$ cat src/rtl/rv_multicycle_ctrl_if.sv
// Control bundle between the RV32I IR decode/datapath and the multi-cycle
// sequencer: instruction fields and memory handshake in, enables and selects out.
interface rv_multicycle_ctrl_if #(
  parameter int ALU_OP_W = 4
);
  logic [6:0]          opcode;
  logic [2:0]          funct3;
  logic [6:0]          funct7;
  logic                zero;
  logic                mem_ready;

  logic [ALU_OP_W-1:0] alu_op;
  logic                rs2_imm_s;
  logic [1:0]          w_data_s;
  logic [1:0]          pc_src;
  logic                pc_write;
  logic                ir_write;
  logic                reg_write;
  logic                mem_read;
  logic                mem_write;
  logic                retire;
  logic [1:0]          trap_cause;
  logic [3:0]          state;

  // The sequencer is the master: it consumes decode/handshake and drives the datapath.
  modport master (
    input  opcode, funct3, funct7, zero, mem_ready,
    output alu_op, rs2_imm_s, w_data_s, pc_src, pc_write, ir_write,
           reg_write, mem_read, mem_write, retire, trap_cause, state
  );

  modport slave (
    output opcode, funct3, funct7, zero, mem_ready,
    input  alu_op, rs2_imm_s, w_data_s, pc_src, pc_write, ir_write,
           reg_write, mem_read, mem_write, retire, trap_cause, state
  );
endinterface

$ cat src/rtl/rv_multicycle_ctrl.sv
// Multi-cycle control FSM for the RV32I teaching core: R/I/LUI/LW/SW/BEQ/BNE/JAL,
// ready-handshaked memory with an optional wait timeout, and a sticky trap state.
module rv_multicycle_ctrl #(
  parameter int ALU_OP_W    = 4,
  parameter int MEM_TIMEOUT = 16
) (
  input  logic                 clk,
  input  logic                 rst,
  rv_multicycle_ctrl_if.master bus
);

  localparam logic [3:0] S_IDLE     = 4'd0;
  localparam logic [3:0] S_FETCH    = 4'd1;
  localparam logic [3:0] S_DECODE   = 4'd2;
  localparam logic [3:0] S_EXEC_R   = 4'd3;
  localparam logic [3:0] S_WB_ALU   = 4'd4;
  localparam logic [3:0] S_EXEC_I   = 4'd5;
  localparam logic [3:0] S_LUI      = 4'd6;
  localparam logic [3:0] S_MEM_ADDR = 4'd7;
  localparam logic [3:0] S_MEM_RD   = 4'd8;
  localparam logic [3:0] S_MEM_WB   = 4'd9;
  localparam logic [3:0] S_MEM_WR   = 4'd10;
  localparam logic [3:0] S_BRANCH   = 4'd11;
  localparam logic [3:0] S_JAL      = 4'd12;
  localparam logic [3:0] S_TRAP     = 4'd13;

  localparam logic [1:0] TRAP_NONE    = 2'b00;
  localparam logic [1:0] TRAP_ILLEGAL = 2'b01;
  localparam logic [1:0] TRAP_TIMEOUT = 2'b10;

  // A zero MEM_TIMEOUT still needs a 1-bit counter so the logic elaborates.
  localparam int              CNT_W    = (MEM_TIMEOUT > 0) ? $clog2(MEM_TIMEOUT + 1) : 1;
  localparam logic [CNT_W-1:0] CNT_LAST = (MEM_TIMEOUT > 0) ? CNT_W'(MEM_TIMEOUT - 1) : '0;
  localparam logic            TO_EN    = (MEM_TIMEOUT > 0);

  logic [3:0]          r_state;
  logic [CNT_W-1:0]    r_wait_cnt;
  logic [1:0]          r_trap_cause;

  logic [3:0]          w_next;
  logic [1:0]          w_trap_set;
  logic                w_wait_state;
  logic                w_timeout;
  logic                w_is_mem;
  logic                w_is_branch;

  logic [ALU_OP_W-1:0] w_alu_op;
  logic                w_rs2_imm_s;
  logic [1:0]          w_data_s;
  logic [1:0]          w_pc_src;
  logic                w_pc_write;
  logic                w_ir_write;
  logic                w_reg_write;
  logic                w_mem_read;
  logic                w_mem_write;
  logic                w_retire;

  assign w_wait_state = (r_state == S_FETCH) || (r_state == S_MEM_RD) || (r_state == S_MEM_WR);
  // mem_ready in the final allowed cycle completes the access instead of trapping.
  assign w_timeout    = TO_EN && w_wait_state && !bus.mem_ready && (r_wait_cnt == CNT_LAST);
  assign w_is_mem     = ((bus.opcode == 7'b0000011) || (bus.opcode == 7'b0100011)) &&
                        (bus.funct3 == 3'b010);
  assign w_is_branch  = (bus.opcode == 7'b1100011) &&
                        ((bus.funct3 == 3'b000) || (bus.funct3 == 3'b001));

  always_comb begin
    w_next     = r_state;
    w_trap_set = TRAP_NONE;
    case (r_state)
      S_IDLE:   w_next = S_FETCH;
      S_FETCH: begin
        if (w_timeout) begin
          w_next     = S_TRAP;
          w_trap_set = TRAP_TIMEOUT;
        end else if (bus.mem_ready) begin
          w_next = S_DECODE;
        end
      end
      S_DECODE: begin
        if (bus.opcode == 7'b0110011)      w_next = S_EXEC_R;
        else if (bus.opcode == 7'b0010011) w_next = S_EXEC_I;
        else if (bus.opcode == 7'b0110111) w_next = S_LUI;
        else if (w_is_mem)                 w_next = S_MEM_ADDR;
        else if (w_is_branch)              w_next = S_BRANCH;
        else if (bus.opcode == 7'b1101111) w_next = S_JAL;
        else begin
          w_next     = S_TRAP;
          w_trap_set = TRAP_ILLEGAL;
        end
      end
      S_EXEC_R, S_EXEC_I: w_next = S_WB_ALU;
      S_WB_ALU, S_LUI, S_MEM_WB, S_BRANCH, S_JAL: w_next = S_FETCH;
      S_MEM_ADDR: w_next = bus.opcode[5] ? S_MEM_WR : S_MEM_RD;
      S_MEM_RD: begin
        if (w_timeout) begin
          w_next     = S_TRAP;
          w_trap_set = TRAP_TIMEOUT;
        end else if (bus.mem_ready) begin
          w_next = S_MEM_WB;
        end
      end
      S_MEM_WR: begin
        if (w_timeout) begin
          w_next     = S_TRAP;
          w_trap_set = TRAP_TIMEOUT;
        end else if (bus.mem_ready) begin
          w_next = S_FETCH;
        end
      end
      S_TRAP:   w_next = S_TRAP;
      default:  w_next = S_IDLE;
    endcase
  end

  // The wait counter restarts whenever the state changes, so every wait state starts at 0.
  always_ff @(posedge clk) begin
    if (rst) begin
      r_state      <= S_IDLE;
      r_wait_cnt   <= '0;
      r_trap_cause <= TRAP_NONE;
    end else begin
      r_state <= w_next;
      if (w_next != r_state)
        r_wait_cnt <= '0;
      else if (w_wait_state && !bus.mem_ready)
        r_wait_cnt <= r_wait_cnt + CNT_W'(1);
      if ((r_trap_cause == TRAP_NONE) && (w_trap_set != TRAP_NONE))
        r_trap_cause <= w_trap_set;
    end
  end

  always_comb begin
    w_alu_op    = '0;
    w_rs2_imm_s = 1'b0;
    w_data_s    = 2'b00;
    w_pc_src    = 2'b00;
    w_pc_write  = 1'b0;
    w_ir_write  = 1'b0;
    w_reg_write = 1'b0;
    w_mem_read  = 1'b0;
    w_mem_write = 1'b0;
    w_retire    = 1'b0;
    case (r_state)
      S_FETCH: begin
        w_mem_read = 1'b1;
        w_ir_write = bus.mem_ready;
        w_pc_write = bus.mem_ready;
      end
      S_EXEC_R: w_alu_op[3:0] = {bus.funct7[5], bus.funct3};
      S_EXEC_I: begin
        w_rs2_imm_s   = 1'b1;
        w_alu_op[3:0] = (bus.funct3 == 3'b101) ? {bus.funct7[5], bus.funct3} : {1'b0, bus.funct3};
      end
      S_WB_ALU: begin
        w_reg_write = 1'b1;
        w_retire    = 1'b1;
      end
      S_LUI: begin
        w_reg_write = 1'b1;
        w_data_s    = 2'b01;
        w_retire    = 1'b1;
      end
      S_MEM_ADDR: w_rs2_imm_s = 1'b1;
      S_MEM_RD:   w_mem_read  = 1'b1;
      S_MEM_WB: begin
        w_reg_write = 1'b1;
        w_data_s    = 2'b10;
        w_retire    = 1'b1;
      end
      S_MEM_WR: begin
        w_mem_write = 1'b1;
        w_retire    = bus.mem_ready;
      end
      S_BRANCH: begin
        w_alu_op[3:0] = 4'b1000;
        w_pc_src      = 2'b01;
        w_pc_write    = ((bus.funct3 == 3'b000) && bus.zero) ||
                        ((bus.funct3 == 3'b001) && !bus.zero);
        w_retire      = 1'b1;
      end
      S_JAL: begin
        w_reg_write = 1'b1;
        w_data_s    = 2'b11;
        w_pc_write  = 1'b1;
        w_pc_src    = 2'b10;
        w_retire    = 1'b1;
      end
      default: ;
    endcase
  end

  assign bus.alu_op     = w_alu_op;
  assign bus.rs2_imm_s  = w_rs2_imm_s;
  assign bus.w_data_s   = w_data_s;
  assign bus.pc_src     = w_pc_src;
  assign bus.pc_write   = w_pc_write;
  assign bus.ir_write   = w_ir_write;
  assign bus.reg_write  = w_reg_write;
  assign bus.mem_read   = w_mem_read;
  assign bus.mem_write  = w_mem_write;
  assign bus.retire     = w_retire;
  assign bus.trap_cause = r_trap_cause;
  assign bus.state      = r_state;

endmodule

$ cat src/flat_wrapper.sv
// flat-port wrapper written by rule: the top's interface ports become plain ports
module rv_multicycle_ctrl_flat 
#(
  parameter int ALU_OP_W    = 4,
  parameter int MEM_TIMEOUT = 16
)
  (clk, rst, bus_opcode, bus_funct3, bus_funct7, bus_zero, bus_mem_ready, bus_alu_op, bus_rs2_imm_s, bus_w_data_s, bus_pc_src, bus_pc_write, bus_ir_write, bus_reg_write, bus_mem_read, bus_mem_write, bus_retire, bus_trap_cause, bus_state);
  rv_multicycle_ctrl_if #(.ALU_OP_W(ALU_OP_W)) bus_i ();
  input  logic clk;
  input  logic rst;
  input wire logic [$bits(bus_i.opcode)-1:0] bus_opcode;
  input wire logic [$bits(bus_i.funct3)-1:0] bus_funct3;
  input wire logic [$bits(bus_i.funct7)-1:0] bus_funct7;
  input wire logic [$bits(bus_i.zero)-1:0] bus_zero;
  input wire logic [$bits(bus_i.mem_ready)-1:0] bus_mem_ready;
  output wire logic [$bits(bus_i.alu_op)-1:0] bus_alu_op;
  output wire logic [$bits(bus_i.rs2_imm_s)-1:0] bus_rs2_imm_s;
  output wire logic [$bits(bus_i.w_data_s)-1:0] bus_w_data_s;
  output wire logic [$bits(bus_i.pc_src)-1:0] bus_pc_src;
  output wire logic [$bits(bus_i.pc_write)-1:0] bus_pc_write;
  output wire logic [$bits(bus_i.ir_write)-1:0] bus_ir_write;
  output wire logic [$bits(bus_i.reg_write)-1:0] bus_reg_write;
  output wire logic [$bits(bus_i.mem_read)-1:0] bus_mem_read;
  output wire logic [$bits(bus_i.mem_write)-1:0] bus_mem_write;
  output wire logic [$bits(bus_i.retire)-1:0] bus_retire;
  output wire logic [$bits(bus_i.trap_cause)-1:0] bus_trap_cause;
  output wire logic [$bits(bus_i.state)-1:0] bus_state;
  assign bus_i.opcode = bus_opcode;
  assign bus_i.funct3 = bus_funct3;
  assign bus_i.funct7 = bus_funct7;
  assign bus_i.zero = bus_zero;
  assign bus_i.mem_ready = bus_mem_ready;
  assign bus_alu_op = bus_i.alu_op;
  assign bus_rs2_imm_s = bus_i.rs2_imm_s;
  assign bus_w_data_s = bus_i.w_data_s;
  assign bus_pc_src = bus_i.pc_src;
  assign bus_pc_write = bus_i.pc_write;
  assign bus_ir_write = bus_i.ir_write;
  assign bus_reg_write = bus_i.reg_write;
  assign bus_mem_read = bus_i.mem_read;
  assign bus_mem_write = bus_i.mem_write;
  assign bus_retire = bus_i.retire;
  assign bus_trap_cause = bus_i.trap_cause;
  assign bus_state = bus_i.state;
  rv_multicycle_ctrl #(.ALU_OP_W(ALU_OP_W), .MEM_TIMEOUT(MEM_TIMEOUT)) u_core (.clk(clk), .rst(rst), .bus(bus_i));
endmodule
$ cat config.mk
export PLATFORM = ihp-sg13g2
export DESIGN_NAME = rv_multicycle_ctrl_flat
export DESIGN_NICKNAME = d
export VERILOG_FILES = /design/src/rtl/rv_multicycle_ctrl_if.sv /design/src/rtl/rv_multicycle_ctrl.sv /design/src/flat_wrapper.sv
export SDC_FILE = /design/constraint.sdc
export NUM_CORES = 1
export LEC_CHECK = 0
export BUFFER_PORTS_ARGS = -buffer_cell sg13g2_buf_2
export CAP_MARGIN = 20
export CORE_AREA = 30 30 93 96
export DETAILED_ROUTE_END_ITERATION = 10
export DIE_AREA = 0 0 123 126
export GPL_ROUTABILITY_DRIVEN = 0
export GPL_TIMING_DRIVEN = 0
export PLACE_DENSITY = 0.85
export SETUP_SLACK_MARGIN = 0.5
export SLEW_MARGIN = 20
export SYNTH_ARGS = -nofsm -noshare
export SYNTH_HDL_FRONTEND = slang
export SYNTH_SLANG_ARGS = --single-unit
$ cat constraint.sdc
create_clock -name clk -period 1.6 [get_ports clk]
set_input_delay 0 -clock clk [delete_from_list [all_inputs] [get_ports clk]]
set_output_delay 0 -clock clk [all_outputs]
set_load 0.005 [all_outputs]
==> summary.md, run 1 <==
| Metric | Value |
|---|---|
| Metal2 WL | `3.39 mm` |
| Clock Power Share | `14.0%` |
| Setup TNS | `0 ns` |
| Non-Filler Instances | `252` |
| Max Cap Viol | `0` |
| Comb pwr share | `29.9%` |
| First-pass GRT wire length | `9.50 mm` |
| Total core area | `4010 um2` |
| Flop pwr share | `56.1%` |
| TritonCTS clock tree | `built` |
| Clk_skew | `0.00341 ns` |
| Die area | `15500 um2` |
| Number of hold violations in the final report | `0` |
| Diodes inserted | `0` |
| Setup CP Type | `reg2reg` |
| Area leader, netlist | `dfrbpq_1` |
| Final Critical Period | `around 1.2 ns` |
| Routed length on Metal3 | `2.47 mm` |
| Pwr Density | `between 200 and 250 nW/um2` |
| Metal4 Usage GRT | `0%` |
| Root buffer cell | `buf_2` |
| Largest net degree at the start of global routing | `9` |
| Crit. End Element | `flip-flop` |
| Critical Path AT | `1.25 ns` |
| WL Metal4 | `299 um` |
| Final ANT Viol Nets | `0` |
| Synth Cell Area | `1940 um2` |
| Global route hottest layer | `Metal2` |
| Clk slew on worst S/H paths | `0.07 ns` |
| GRT Residual Overflow | `0` |
| DRC marker count from the first detailed-route iteration | `197` |
| Psw | `~170 uW` |
| Internal power | `520 uW` |
| Clk sinks | `11` |
| WHS Path Cells | `3` |
| Wire per inst | `24.4 um` |
| DR vias | `approximately 1500` |
| Number of global-route vias before repair | `around 1400` |
| Final critical-path share of the clock period | `around 76%` |
| Worst setup SP type | `flip-flop` |
| IO buf count | `35` |
| R2R depth | `8` |
| Primary FF master, synth | `dfrbpq_1` |
| Yosys cell types | `31` |
| Placed Cells | `roughly 210` |
| Achievable Freq | `around 800 MHz` |
| Overall Global Routing Usage | `about 5.3%` |
| Register area share after synthesis | `27.8%` |
| Synthesis-to-layout area growth | `52.1%` |
| Die X | `123 um` |
| Final Max Slew Viols | `0` |
| Most frequent cell after synthesis | `nor2_1` |
| Metal2 usage | `14.3%` |
| Total CTS buffers | `3` |
| Slew margin rel. | `90.9%` |
| Max-fanout violation count | `0` |
| H-tree depth | `1` |
| Die height | `126 um` |
| Num tapcells | `0` |
| Row count | `17` |
| Share of cells above drive strength 1 | `30.2%` |
| Worst skew pair latency | `0.17 ns` |
| Top cells by area, synth | `dfrbpq_1 28%, nor2_1 7.9%, a21oi_1 7.5%` |
| Vias per cell | `around 6.0` |
| YS warnings | `1` |
| Initial antenna violation count | `0` |
| Crit path max fanout | `6` |
| Nets@finish | `around 270` |
| Clk buf depth | `2` |
| Yosys reg bits | `11` |
| Syn Inst Count | `157` |
| Initial Util | `approximately half` |
| Outcome | `completed` |
| Required @ worst endpoint | `~1.6 ns` |
| Worst slew pin tran | `0.229 ns` |
| Share of the synthesized area in the top cell type | `between 20% and 30%` |
| Sw Ratio | `24.8%` |
| Dpl hpwl | `4.12 mm` |
| Metal3 Usage GRT | `7.72%` |
| HP Class | `in2reg` |
| Peak supply drop | `2200 uV` |
| # setup viols final | `0` |
| Commonest cells post-synth | `21 x nor2_1, 16 x a21oi_1, 11 x dfrbpq_1, 11 x o21ai_1, 10 x inv_1` |
| Pre-antenna DRT Iters | `4` |
| Mean Syn Cell Area | `12.3 um2` |
| Number of top-level pins | `42` |
| Final routed DRC violation total | `0` |
| Unrepaired setup endpoints after global routing | `true` |
| Final WL | `6.16 mm` |
| LEAKAGE | `0.0907 uW` |
-- cell usage in the layout, fill, tap and decap left out, types with 6 or more instances in the layout --
master,n
buf_2,44
buf_1,35
nor2_1,17
a21oi_1,16
o21ai_1,11
tiehi,11
inv_1,10
nand2b_1,8
nand2_1,7
and2_1,7
dfrbpq_2,7
buf_8,6
-- metal layers --
layer   up-vias  share of wire, %
Metal3       66                40
Metal4        0               4.9
Metal1      744                 -
Metal5        -                 0
Metal2      700                55
-- worst paths after layout --
kind	endpoint	startpoint	slack (ns)
max	u_core.r_wait_cnt[1]	u_core.bus.state[2]	0.38
min	u_core.bus.state[3]	bus_mem_ready	0.13
max reg2reg	u_core.r_wait_cnt[1]	u_core.bus.state[2]	0.38
min reg2reg	u_core.bus.trap_cause[1]	u_core.bus.trap_cause[1]	0.31
-- critical path, cell delays in order (launching register included) --
cell and delay [ns]:
dfrbpq_2 0.22, buf_8 0.09, buf_16 0.07, nor2b_2 0.10
nor3_1 0.07, o21ai_1 0.07, nand3_1 0.11, a21o_2 0.20
nor4_2 0.16
-- state kept, by name, summed over array words and instances, names as in the netlist --
signal and flops:
u_core.r_wait_cnt 5, u_core.bus.trap_cause 2, u_core.bus.state 4
-- per-stage QoR --
step | cell area [um2] | util [%] | hold WS, ns | setup slack, ns | total power, uW
after detailed placement | 2360 | 58.8 | 0.176 | 0.125 | 533
after floorplan | 2010 | - | 0.0527 | 0.414 | 474
after CTS | 2890 | 72.0 | 0.113 | 0.438 | 676
after global placement | 2330 | 58.1 | 0.184 | 0.178 | 529
after global routing | 2940 | 73.4 | 0.126 | 0.304 | 719
final | 2940 | 73.4 | 0.132 | 0.376 | 691
-- power groups by stage --
stage                     logic [uW]  clock network (uW)  registers [uW]
final                            207                97.0             388
after global routing             223                 109             387
after CTS                        190                99.0             387
after detailed placement         141                   0             393
after global placement           137                   0             392
after floorplan                 83.5                   0             391
-- cell type report --
| type | count | area (um2) |
|---|---|---|
| flip-flops and latches | 11 | 552 |
| clock buffers | 3 | 27.2 |
| repair buffers | 81 | 764 |
| tie cells | 11 | 79.8 |
| multi-input cells | 131 | 1380 |
| fillers | 176 | 1070 |
| inverters | 10 | 59.9 |
| clock inverters | 1 | 5.44 |
| plain buffers | 4 | 79.8 |
-- kinds of logic (layout without fill, tap and decap cells) --
logic type,Yosys count,in the layout,share of synthesized area [%]
buffers and inverters,14,99,4.50
AND/OR/NAND/NOR,86,86,41.8
multiplexers,1,1,0.937
AO/OA/AOI/OAI,37,37,19.3
other,1,11,0.375
flip-flops,11,11,27.8
XOR/XNOR,7,7,5.25
-- what timing repair did --
item                       CTS  global route
hold buffers                 1             0
gates cloned                 0             0
hold endpoints to repair     2             0
setup buffers               36             5
pin swaps                   17            12
gates resized for setup     34             7
setup endpoints to repair   22            12
Power figures use the tool's default switching activity.
==> inputs of run 2 (changes only) <==
==> constraint.sdc (replaced) <==
create_clock -name clk -period 1.3 [get_ports clk]
set_input_delay 0 -clock clk [delete_from_list [all_inputs] [get_ports clk]]
set_output_delay 0 -clock clk [all_outputs]
set_load 0.005 [all_outputs]
==> run 2 against run 1 <==
- first-iteration DRC count is 43% lower
- global-route usage down 0.21 points
- highest routed layer is now Metal5
- largest cell class unchanged
- die area stayed put
- clock power up 23%
- count of clock-buffer cells in the layout is the same
- largest power group unchanged
- sequential share of layout area shrank 1.4 points
- sequential power rose by 22%
- power increased by 31%
- maximum frequency is 5.5% lower
- non-clock buffer count grew 3
==> summary.md, run 2 (synthesis gave the netlist of run 1 again) <==
| Metric | Value |
|---|---|
| Outcome | `completed (unchanged)` |
| Worst skew pair latency | `0.16 ns (was 0.17 ns)` |
| R2R depth | `8 (unchanged)` |
| Max-fanout violation count | `0 (unchanged)` |
| Clk_skew | `0.00112 ns (was 0.00341 ns)` |
| Num tapcells | `0 (unchanged)` |
| Die X | `123 um (unchanged)` |
| Non-Filler Instances | `255 (was 252)` |
| Row count | `17 (unchanged)` |
| Placed Cells | `206 (unchanged)` |
| R2R Setup Slk | `0.005 ns (was 0.38 ns)` |
| WL Metal4 | `630 um (was 299 um)` |
| Clk sinks | `11 (unchanged)` |
| Core Util, Final | `78.9% (was 73.4%)` |
| Clk slew on worst S/H paths | `0.07 ns (about the same)` |
| Worst slew pin tran | `0.245 ns (was 0.229 ns)` |
| Final ANT Viol Nets | `0 (unchanged)` |
| Post-route cell area | `3160 um2 (was 2940 um2)` |
| H-tree depth | `1 (unchanged)` |
| Final Critical Period | `1.29 ns (was 1.22 ns)` |
| Worst setup SP type | `flip-flop (unchanged)` |
| Achievable Freq | `772 MHz (was 817 MHz)` |
| Critical Path AT | `1.32 ns (was 1.25 ns)` |
| Total core area | `4010 um2 (unchanged)` |
| Launch point of the worst reg-to-reg path | `u_core.bus.state[2] (unchanged)` |
| Routed length on Metal3 | `2.75 mm (was 2.47 mm)` |
| Post-DP Area | `2380 um2 (was 2360 um2)` |
| Number of global-route vias before repair | `1430 (was 1444)` |
| Final Max Slew Viols | `0 (unchanged)` |
| Die area | `15500 um2 (unchanged)` |
| Number of hold violations in the final report | `0 (unchanged)` |
| Die height | `126 um (unchanged)` |
| Top reg by flops | `u_core.r_wait_cnt (unchanged)` |
| Unrepaired setup endpoints after global routing | `true (unchanged)` |
| Max Cap Viol | `0 (unchanged)` |
| Pre-antenna DRT Iters | `4 (unchanged)` |
| Required @ worst endpoint | `1.33 ns (was 1.63 ns)` |
| Most frequent cells in the layout | `44 x buf_2, 37 x buf_1, 12 x a21oi_1, 12 x nor2_1 (was 44 x buf_2, 35 x buf_1, 17 x nor2_1)` |
| Final WL | `6.74 mm (was 6.16 mm)` |
| Vias per cell | `6.17 (was 5.99)` |
| Hold endpoint | `u_core.bus.trap_cause[0] (was u_core.bus.state[3])` |
| Peak supply drop | `4910 uV (was 2200 uV)` |
| Number of top-level pins | `42 (unchanged)` |
| R2r endpoint | `u_core.r_wait_cnt[4] (was u_core.r_wait_cnt[1])` |
| Slew margin rel. | `90.2% (was 90.9%)` |
| Wire per inst | `26.4 um (was 24.4 um)` |
| Clk buf depth | `2 (unchanged)` |
| Max FFs per register | `5 (unchanged)` |
| Root buffer cell | `buf_2 (unchanged)` |
| Initial Util | `48.3% (unchanged)` |
| DRC marker count from the first detailed-route iteration | `112 (was 197)` |
| Final routed DRC violation total | `0 (unchanged)` |
| Setup CP Type | `reg2reg (unchanged)` |
| Crit path max fanout | `6 (unchanged)` |
| Metal2 WL | `3.30 mm (was 3.39 mm)` |
| WHS Path Cells | `2 (was 3)` |
| TritonCTS clock tree | `built (unchanged)` |
| Commonest non-fill, non-tap cell in the layout | `buf_2 (unchanged)` |
| Setup crit start | `u_core.bus.state[2] (unchanged)` |
| Crit. End Element | `flip-flop (unchanged)` |
| HP Class | `in2reg (unchanged)` |
| Total CTS buffers | `3 (unchanged)` |
| IO buf count | `35 (unchanged)` |
| Nets@finish | `277 (was 274)` |
| Largest net degree at the start of global routing | `9 (unchanged)` |
| Pwr Density | `286 nW/um2 (was 235 nW/um2)` |
| Initial antenna violation count | `0 (unchanged)` |
| # setup viols final | `0 (unchanged)` |
| Share of cells above drive strength 1 | `36.5% (was 30.2%)` |
| Hold path startpoint | `rst (was bus_mem_ready)` |
| LEAKAGE | `0.0825 uW (was 0.0907 uW)` |
| DR vias | `1573 (was 1510)` |
| Synthesis-to-layout area growth | `63.4% (was 52.1%)` |
| First-pass GRT wire length | `9.23 mm (was 9.50 mm)` |
| GRT Residual Overflow | `0 (unchanged)` |
| Diodes inserted | `0 (unchanged)` |
| Overall Global Routing Usage | `5.09% (was 5.30%)` |
| Dpl hpwl | `4.20 mm (was 4.12 mm)` |
| Final critical-path share of the clock period | `99.6% (was 76.5%)` |
[run 2: changes by cell type in the layout (fill, tap and decap cells not counted), sizes merged]
cell,delta
buf,+4
dlygate4sd3,-1
[run 2: what timing repair did]
item | CTS | global route
pin swaps | 20 | 22
resized for setup | 40 | 18
setup buffers | 31 | 14
hold buffers | 0 | 0
setup endpoints to repair | 26 | 26
[run 2: worst max-delay path by stage]
stage                                end  slack [ns]
CTS                 u_core.r_wait_cnt[1]        0.09
detailed placement  u_core.r_wait_cnt[1]       -0.08
floorplan           u_core.r_wait_cnt[4]        0.12
global placement    u_core.r_wait_cnt[4]       -0.06
finish              u_core.r_wait_cnt[4]       0.005
global route        u_core.r_wait_cnt[4]       -0.06
[run 2: routing by layer]
layer | part of all wire [%] | global-route usage (%) | vias up
Metal4 | 9.3 | 0.149 | 13
Metal2 | 49 | 13.4 | 696
Metal1 | - | - | 752
Metal3 | 41 | 7.61 | 112
Metal5 | 0.92 | 0 | -
[run 2: power breakdown]
group / internal (uW) / switching, uW / total (uW)
clock: 48.5 / 70.2 / 119
sequential: 468 / 6.81 / 475
combinational: 153 / 157 / 310
[run 2: worst max-delay path: stages (launching register included)]
cell and delay [ns]:
dfrbpq_2 0.22, buf_8 0.09, buf_16 0.07, nor2b_2 0.12, nand3_1 0.18, nor2_2 0.11, a221oi_1 0.10, buf_2 0.15
nor4_2 0.12
[run 2: final cells by class]
class | count | area [um2]
Buffer | 4 | 85.3
Clock buffer | 3 | 27.2
Clock inverter | 1 | 5.44
Fill cell | 158 | 846
Inverter | 10 | 85.3
Multi-Input combinational cell | 131 | 1460
Sequential cell | 11 | 548
Tie cell | 11 | 79.8
Timing Repair Buffer | 84 | 878
[run 2: metrics by stage]
step / setup TNS, ns / total power (uW) / hold WS (ns) / setup slack (ns)
final: 0 / 904 / 0.0231 / 0.00502
after global routing: -0.173 / 935 / 0.0160 / -0.0596
after CTS: 0 / 845 / 0.00548 / 0.0863
after detailed placement: -0.381 / 660 / 0.185 / -0.0831
after global placement: -0.265 / 652 / 0.180 / -0.0594
after floorplan: 0 / 585 / 0.0527 / 0.115
==> inputs of run 3 (changes only) <==
--- a/config.mk
+++ b/config.mk
@@ -7,12 +7,15 @@
 export LEC_CHECK = 0
 export BUFFER_PORTS_ARGS = -buffer_cell sg13g2_buf_2
 export CAP_MARGIN = 20
-export CORE_AREA = 30 30 93 96
+export CELL_PAD_IN_SITES_DETAIL_PLACEMENT = 1
+export CELL_PAD_IN_SITES_GLOBAL_PLACEMENT = 2
+export CORE_ASPECT_RATIO = 0.75
+export CORE_MARGIN = 30
+export CORE_UTILIZATION = 30
 export DETAILED_ROUTE_END_ITERATION = 10
-export DIE_AREA = 0 0 123 126
 export GPL_ROUTABILITY_DRIVEN = 0
 export GPL_TIMING_DRIVEN = 0
-export PLACE_DENSITY = 0.85
+export PLACE_DENSITY = 0.89
 export SETUP_SLACK_MARGIN = 0.5
 export SLEW_MARGIN = 20
 export SYNTH_ARGS = -nofsm -noshare
==> run 3 against run 2 <==
- core utilization fell by 29 points
- final cell count rose by 1.6%
- via count fell by 1.8%
- clock skew barely moved
- setup slack got worse by 0.0027 ns
- critical path type unchanged
- critical endpoint is now u_core.r_wait_cnt[3]
- largest cell class unchanged
- highest routed layer is now Metal4
==> summary.md, run 3 (synthesis gave the netlist of run 1 again) <==
| Metric | Value |
|---|---|
| Outcome | `completed (unchanged)` |
| Total CTS buffers | `3 (unchanged)` |
| Initial antenna violation count | `0 (unchanged)` |
| WL Metal4 | `276 um (was 630 um)` |
| Routed length on Metal3 | `3.51 mm (was 2.75 mm)` |
| TritonCTS clock tree | `built (unchanged)` |
| Number of global-route vias before repair | `1606 (was 1430)` |
| Launch point of the worst reg-to-reg path | `u_core.bus.state[3] (was u_core.bus.state[2])` |
| Delay-heaviest family, CP | `compound AO/OA/AOI/OAI gates (was simple AND/OR/NAND/NOR gates)` |
| Largest net degree at the start of global routing | `9 (unchanged)` |
| Diodes inserted | `0 (unchanged)` |
| Crit. End Element | `flip-flop (unchanged)` |
| Total core area | `6270 um2 (was 4010 um2)` |
| H-tree depth | `1 (unchanged)` |
| Clk sinks | `11 (unchanged)` |
| First-pass GRT wire length | `11.1 mm (was 9.23 mm)` |
| R2R depth | `7 (was 8)` |
| Num tapcells | `0 (unchanged)` |
| Multi-input gate area | `1440 um2 (was 1460 um2)` |
| Max FFs per register | `5 (unchanged)` |
| Number of fillers in the final layout | `483 (was 158)` |
| Synthesis-to-layout area growth | `62.3% (was 63.4%)` |
| Number of top-level pins | `42 (unchanged)` |
| R2R Setup Slk | `0.002 ns (was 0.005 ns)` |
| Tot Pwr | `940 uW (was 904 uW)` |
| LEAKAGE | `0.185 uW (was 0.0825 uW)` |
| # setup viols final | `0 (unchanged)` |
| Clk_skew | `0.000923 ns (was 0.00112 ns)` |
| R2r endpoint | `u_core.r_wait_cnt[3] (was u_core.r_wait_cnt[4])` |
| CP cell instances | `buf_2, buf_4, o21ai_1, a21oi_1, nand3_1, a21o_2, nor4_2 (was buf_8, buf_16, nor2b_2, nand3_1, nor2_2, a221oi_1, buf_2, nor4_2)` |
| Hold path startpoint | `rst (unchanged)` |
| WHS Path Cells | `2 (unchanged)` |
| Final routed DRC violation total | `0 (unchanged)` |
| Most frequent cells in the layout | `43 x buf_2, 38 x buf_1, 15 x nor2_1 (was 44 x buf_2, 37 x buf_1, 12 x a21oi_1, 12 x nor2_1)` |
| DRC marker count from the first detailed-route iteration | `87 (was 112)` |
| Pwr Density | `299 nW/um2 (was 286 nW/um2)` |
| Nets@finish | `281 (was 277)` |
| Slew margin rel. | `90.9% (was 90.2%)` |
| Die area | `19800 um2 (was 15500 um2)` |
| Hold slack | `0.0161 ns (was 0.0231 ns)` |
| Pre-antenna DRT Iters | `4 (unchanged)` |
| IO buf count | `35 (unchanged)` |
| Clk buf depth | `2 (unchanged)` |
| Peak per-stage delay on the critical path | `0.24 ns (was 0.22 ns)` |
| Final WL | `7.51 mm (was 6.74 mm)` |
| Reg area | `550 um2 (was 548 um2)` |
| Achievable Freq | `771 MHz (was 772 MHz)` |
| Wire per inst | `29.0 um (was 26.4 um)` |
| Dpl hpwl | `4.88 mm (was 4.20 mm)` |
| Worst slew pin tran | `0.228 ns (was 0.245 ns)` |
| Setup CP Type | `reg2reg (unchanged)` |
| Setup TNS | `0 ns (unchanged)` |
| Max Cap Viol | `0 (unchanged)` |
| Die X | `153 um (was 123 um)` |
| Hold endpoint | `u_core.bus.trap_cause[1] (was u_core.bus.trap_cause[0])` |
| Row count | `18 (was 17)` |
| Overall Global Routing Usage | `4.94% (was 5.09%)` |
| Peak supply drop | `3780 uV (was 4910 uV)` |
| Final critical-path share of the clock period | `99.8% (was 99.6%)` |
| Worst skew pair latency | `0.17 ns (was 0.16 ns)` |
| Vias per cell | `5.96 (was 6.17)` |
| DR vias | `1544 (was 1573)` |
| Metal2 WL | `3.72 mm (was 3.30 mm)` |
| Top reg by flops | `u_core.r_wait_cnt (unchanged)` |
| GRT Residual Overflow | `0 (unchanged)` |
| Root buffer cell | `buf_4 (was buf_2)` |
| Worst setup SP type | `flip-flop (unchanged)` |
| Unrepaired setup endpoints after global routing | `true (unchanged)` |
| Final Critical Period | `1.30 ns (was 1.29 ns)` |
| Required @ worst endpoint | `1.34 ns (was 1.33 ns)` |
| Worst path slowest cell | `dfrbpq_2 (unchanged)` |
| Critical Path AT | `1.33 ns (was 1.32 ns)` |
| Final Max Slew Viols | `0 (unchanged)` |
| CP Buf/Inv Count | `2 (was 3)` |
| HP Class | `in2reg (unchanged)` |
| Initial Util | `30.9% (was 48.3%)` |
| Die height | `130 um (was 126 um)` |
| Share of cells above drive strength 1 | `36.3% (was 36.5%)` |
| Number of hold violations in the final report | `0 (unchanged)` |
| Clk slew on worst S/H paths | `0.05 ns (was 0.07 ns)` |
| Crit path max fanout | `8 (was 6)` |
| Commonest non-fill, non-tap cell in the layout | `buf_2 (unchanged)` |
| Final ANT Viol Nets | `0 (unchanged)` |
| Max-fanout violation count | `0 (unchanged)` |
run 3: worst register-to-register path: cells and delay by family, from the launching register on:
family / cells / stage delay [ns]
flip-flops: 1 / 0.24
AND/OR/NAND/NOR: 2 / 0.28
AO/OA/AOI/OAI: 3 / 0.42
buffers and inverters: 2 / 0.23
run 3: what timing repair did:
| item | 4_1_cts | 5_1_grt |
|---|---|---|
| hold buffers | 0 | 0 |
| setup buffers | 43 | 6 |
| pin swaps | 20 | 20 |
| gates resized for setup | 44 | 13 |
| endpoints found under the setup margin | 26 | 26 |
| cloned | 0 | 0 |
run 3: routing by layer:
layer	track usage [%]	part of all wire, %	vias up
Metal1	-	-	763
Metal2	11.8	50	736
Metal3	8.30	47	45
Metal4	0.119	3.7	0
Metal5	0	0	-
run 3: where the power goes:
part	internal (uW)	total, uW	switching [uW]
Sequential	471	479	7.69
Clock	87.3	166	78.5
Combinational	142	295	153
Total	700	940	239
run 3: area by class of cell:
type                            count  area share [%]
Multi-Input combinational cell    131            45.7
Sequential cell                    11            17.5
Clock inverter                      1           0.173
Inverter                           10            2.02
Buffer                              4            2.54
Tie cell                           11            2.54
Clock buffer                        3            1.39
Timing Repair Buffer               88            28.1
run 3: per-stage QoR:
stage                     worst slack, ns  std cells  instance area (um2)  util, %
after global placement            -0.0981        202                 2350     37.4
after CTS                          0.0730        253                 3000     47.8
after floorplan                     0.115        167                 2030        -
after global routing              -0.0531        259                 3140     50.1
final                             0.00228        259                 3140     50.1
after detailed placement           -0.200        206                 2380     37.9
run 3: worst max-delay path by stage:
stage,endpoint,slack (ns),cells after the start,start
finish,u_core.r_wait_cnt[3],0.002,7,u_core.bus.state[3]
floorplan,u_core.r_wait_cnt[4],0.12,6,u_core.bus.state[3]
detailed placement,u_core.r_wait_cnt[1],-0.20,7,u_core.bus.state[2]
CTS,u_core.r_wait_cnt[1],0.07,8,u_core.bus.state[2]
global route,u_core.bus.state[1],-0.05,11,u_core.bus.state[2]
global placement,u_core.r_wait_cnt[1],-0.1,5,u_core.bus.state[3]
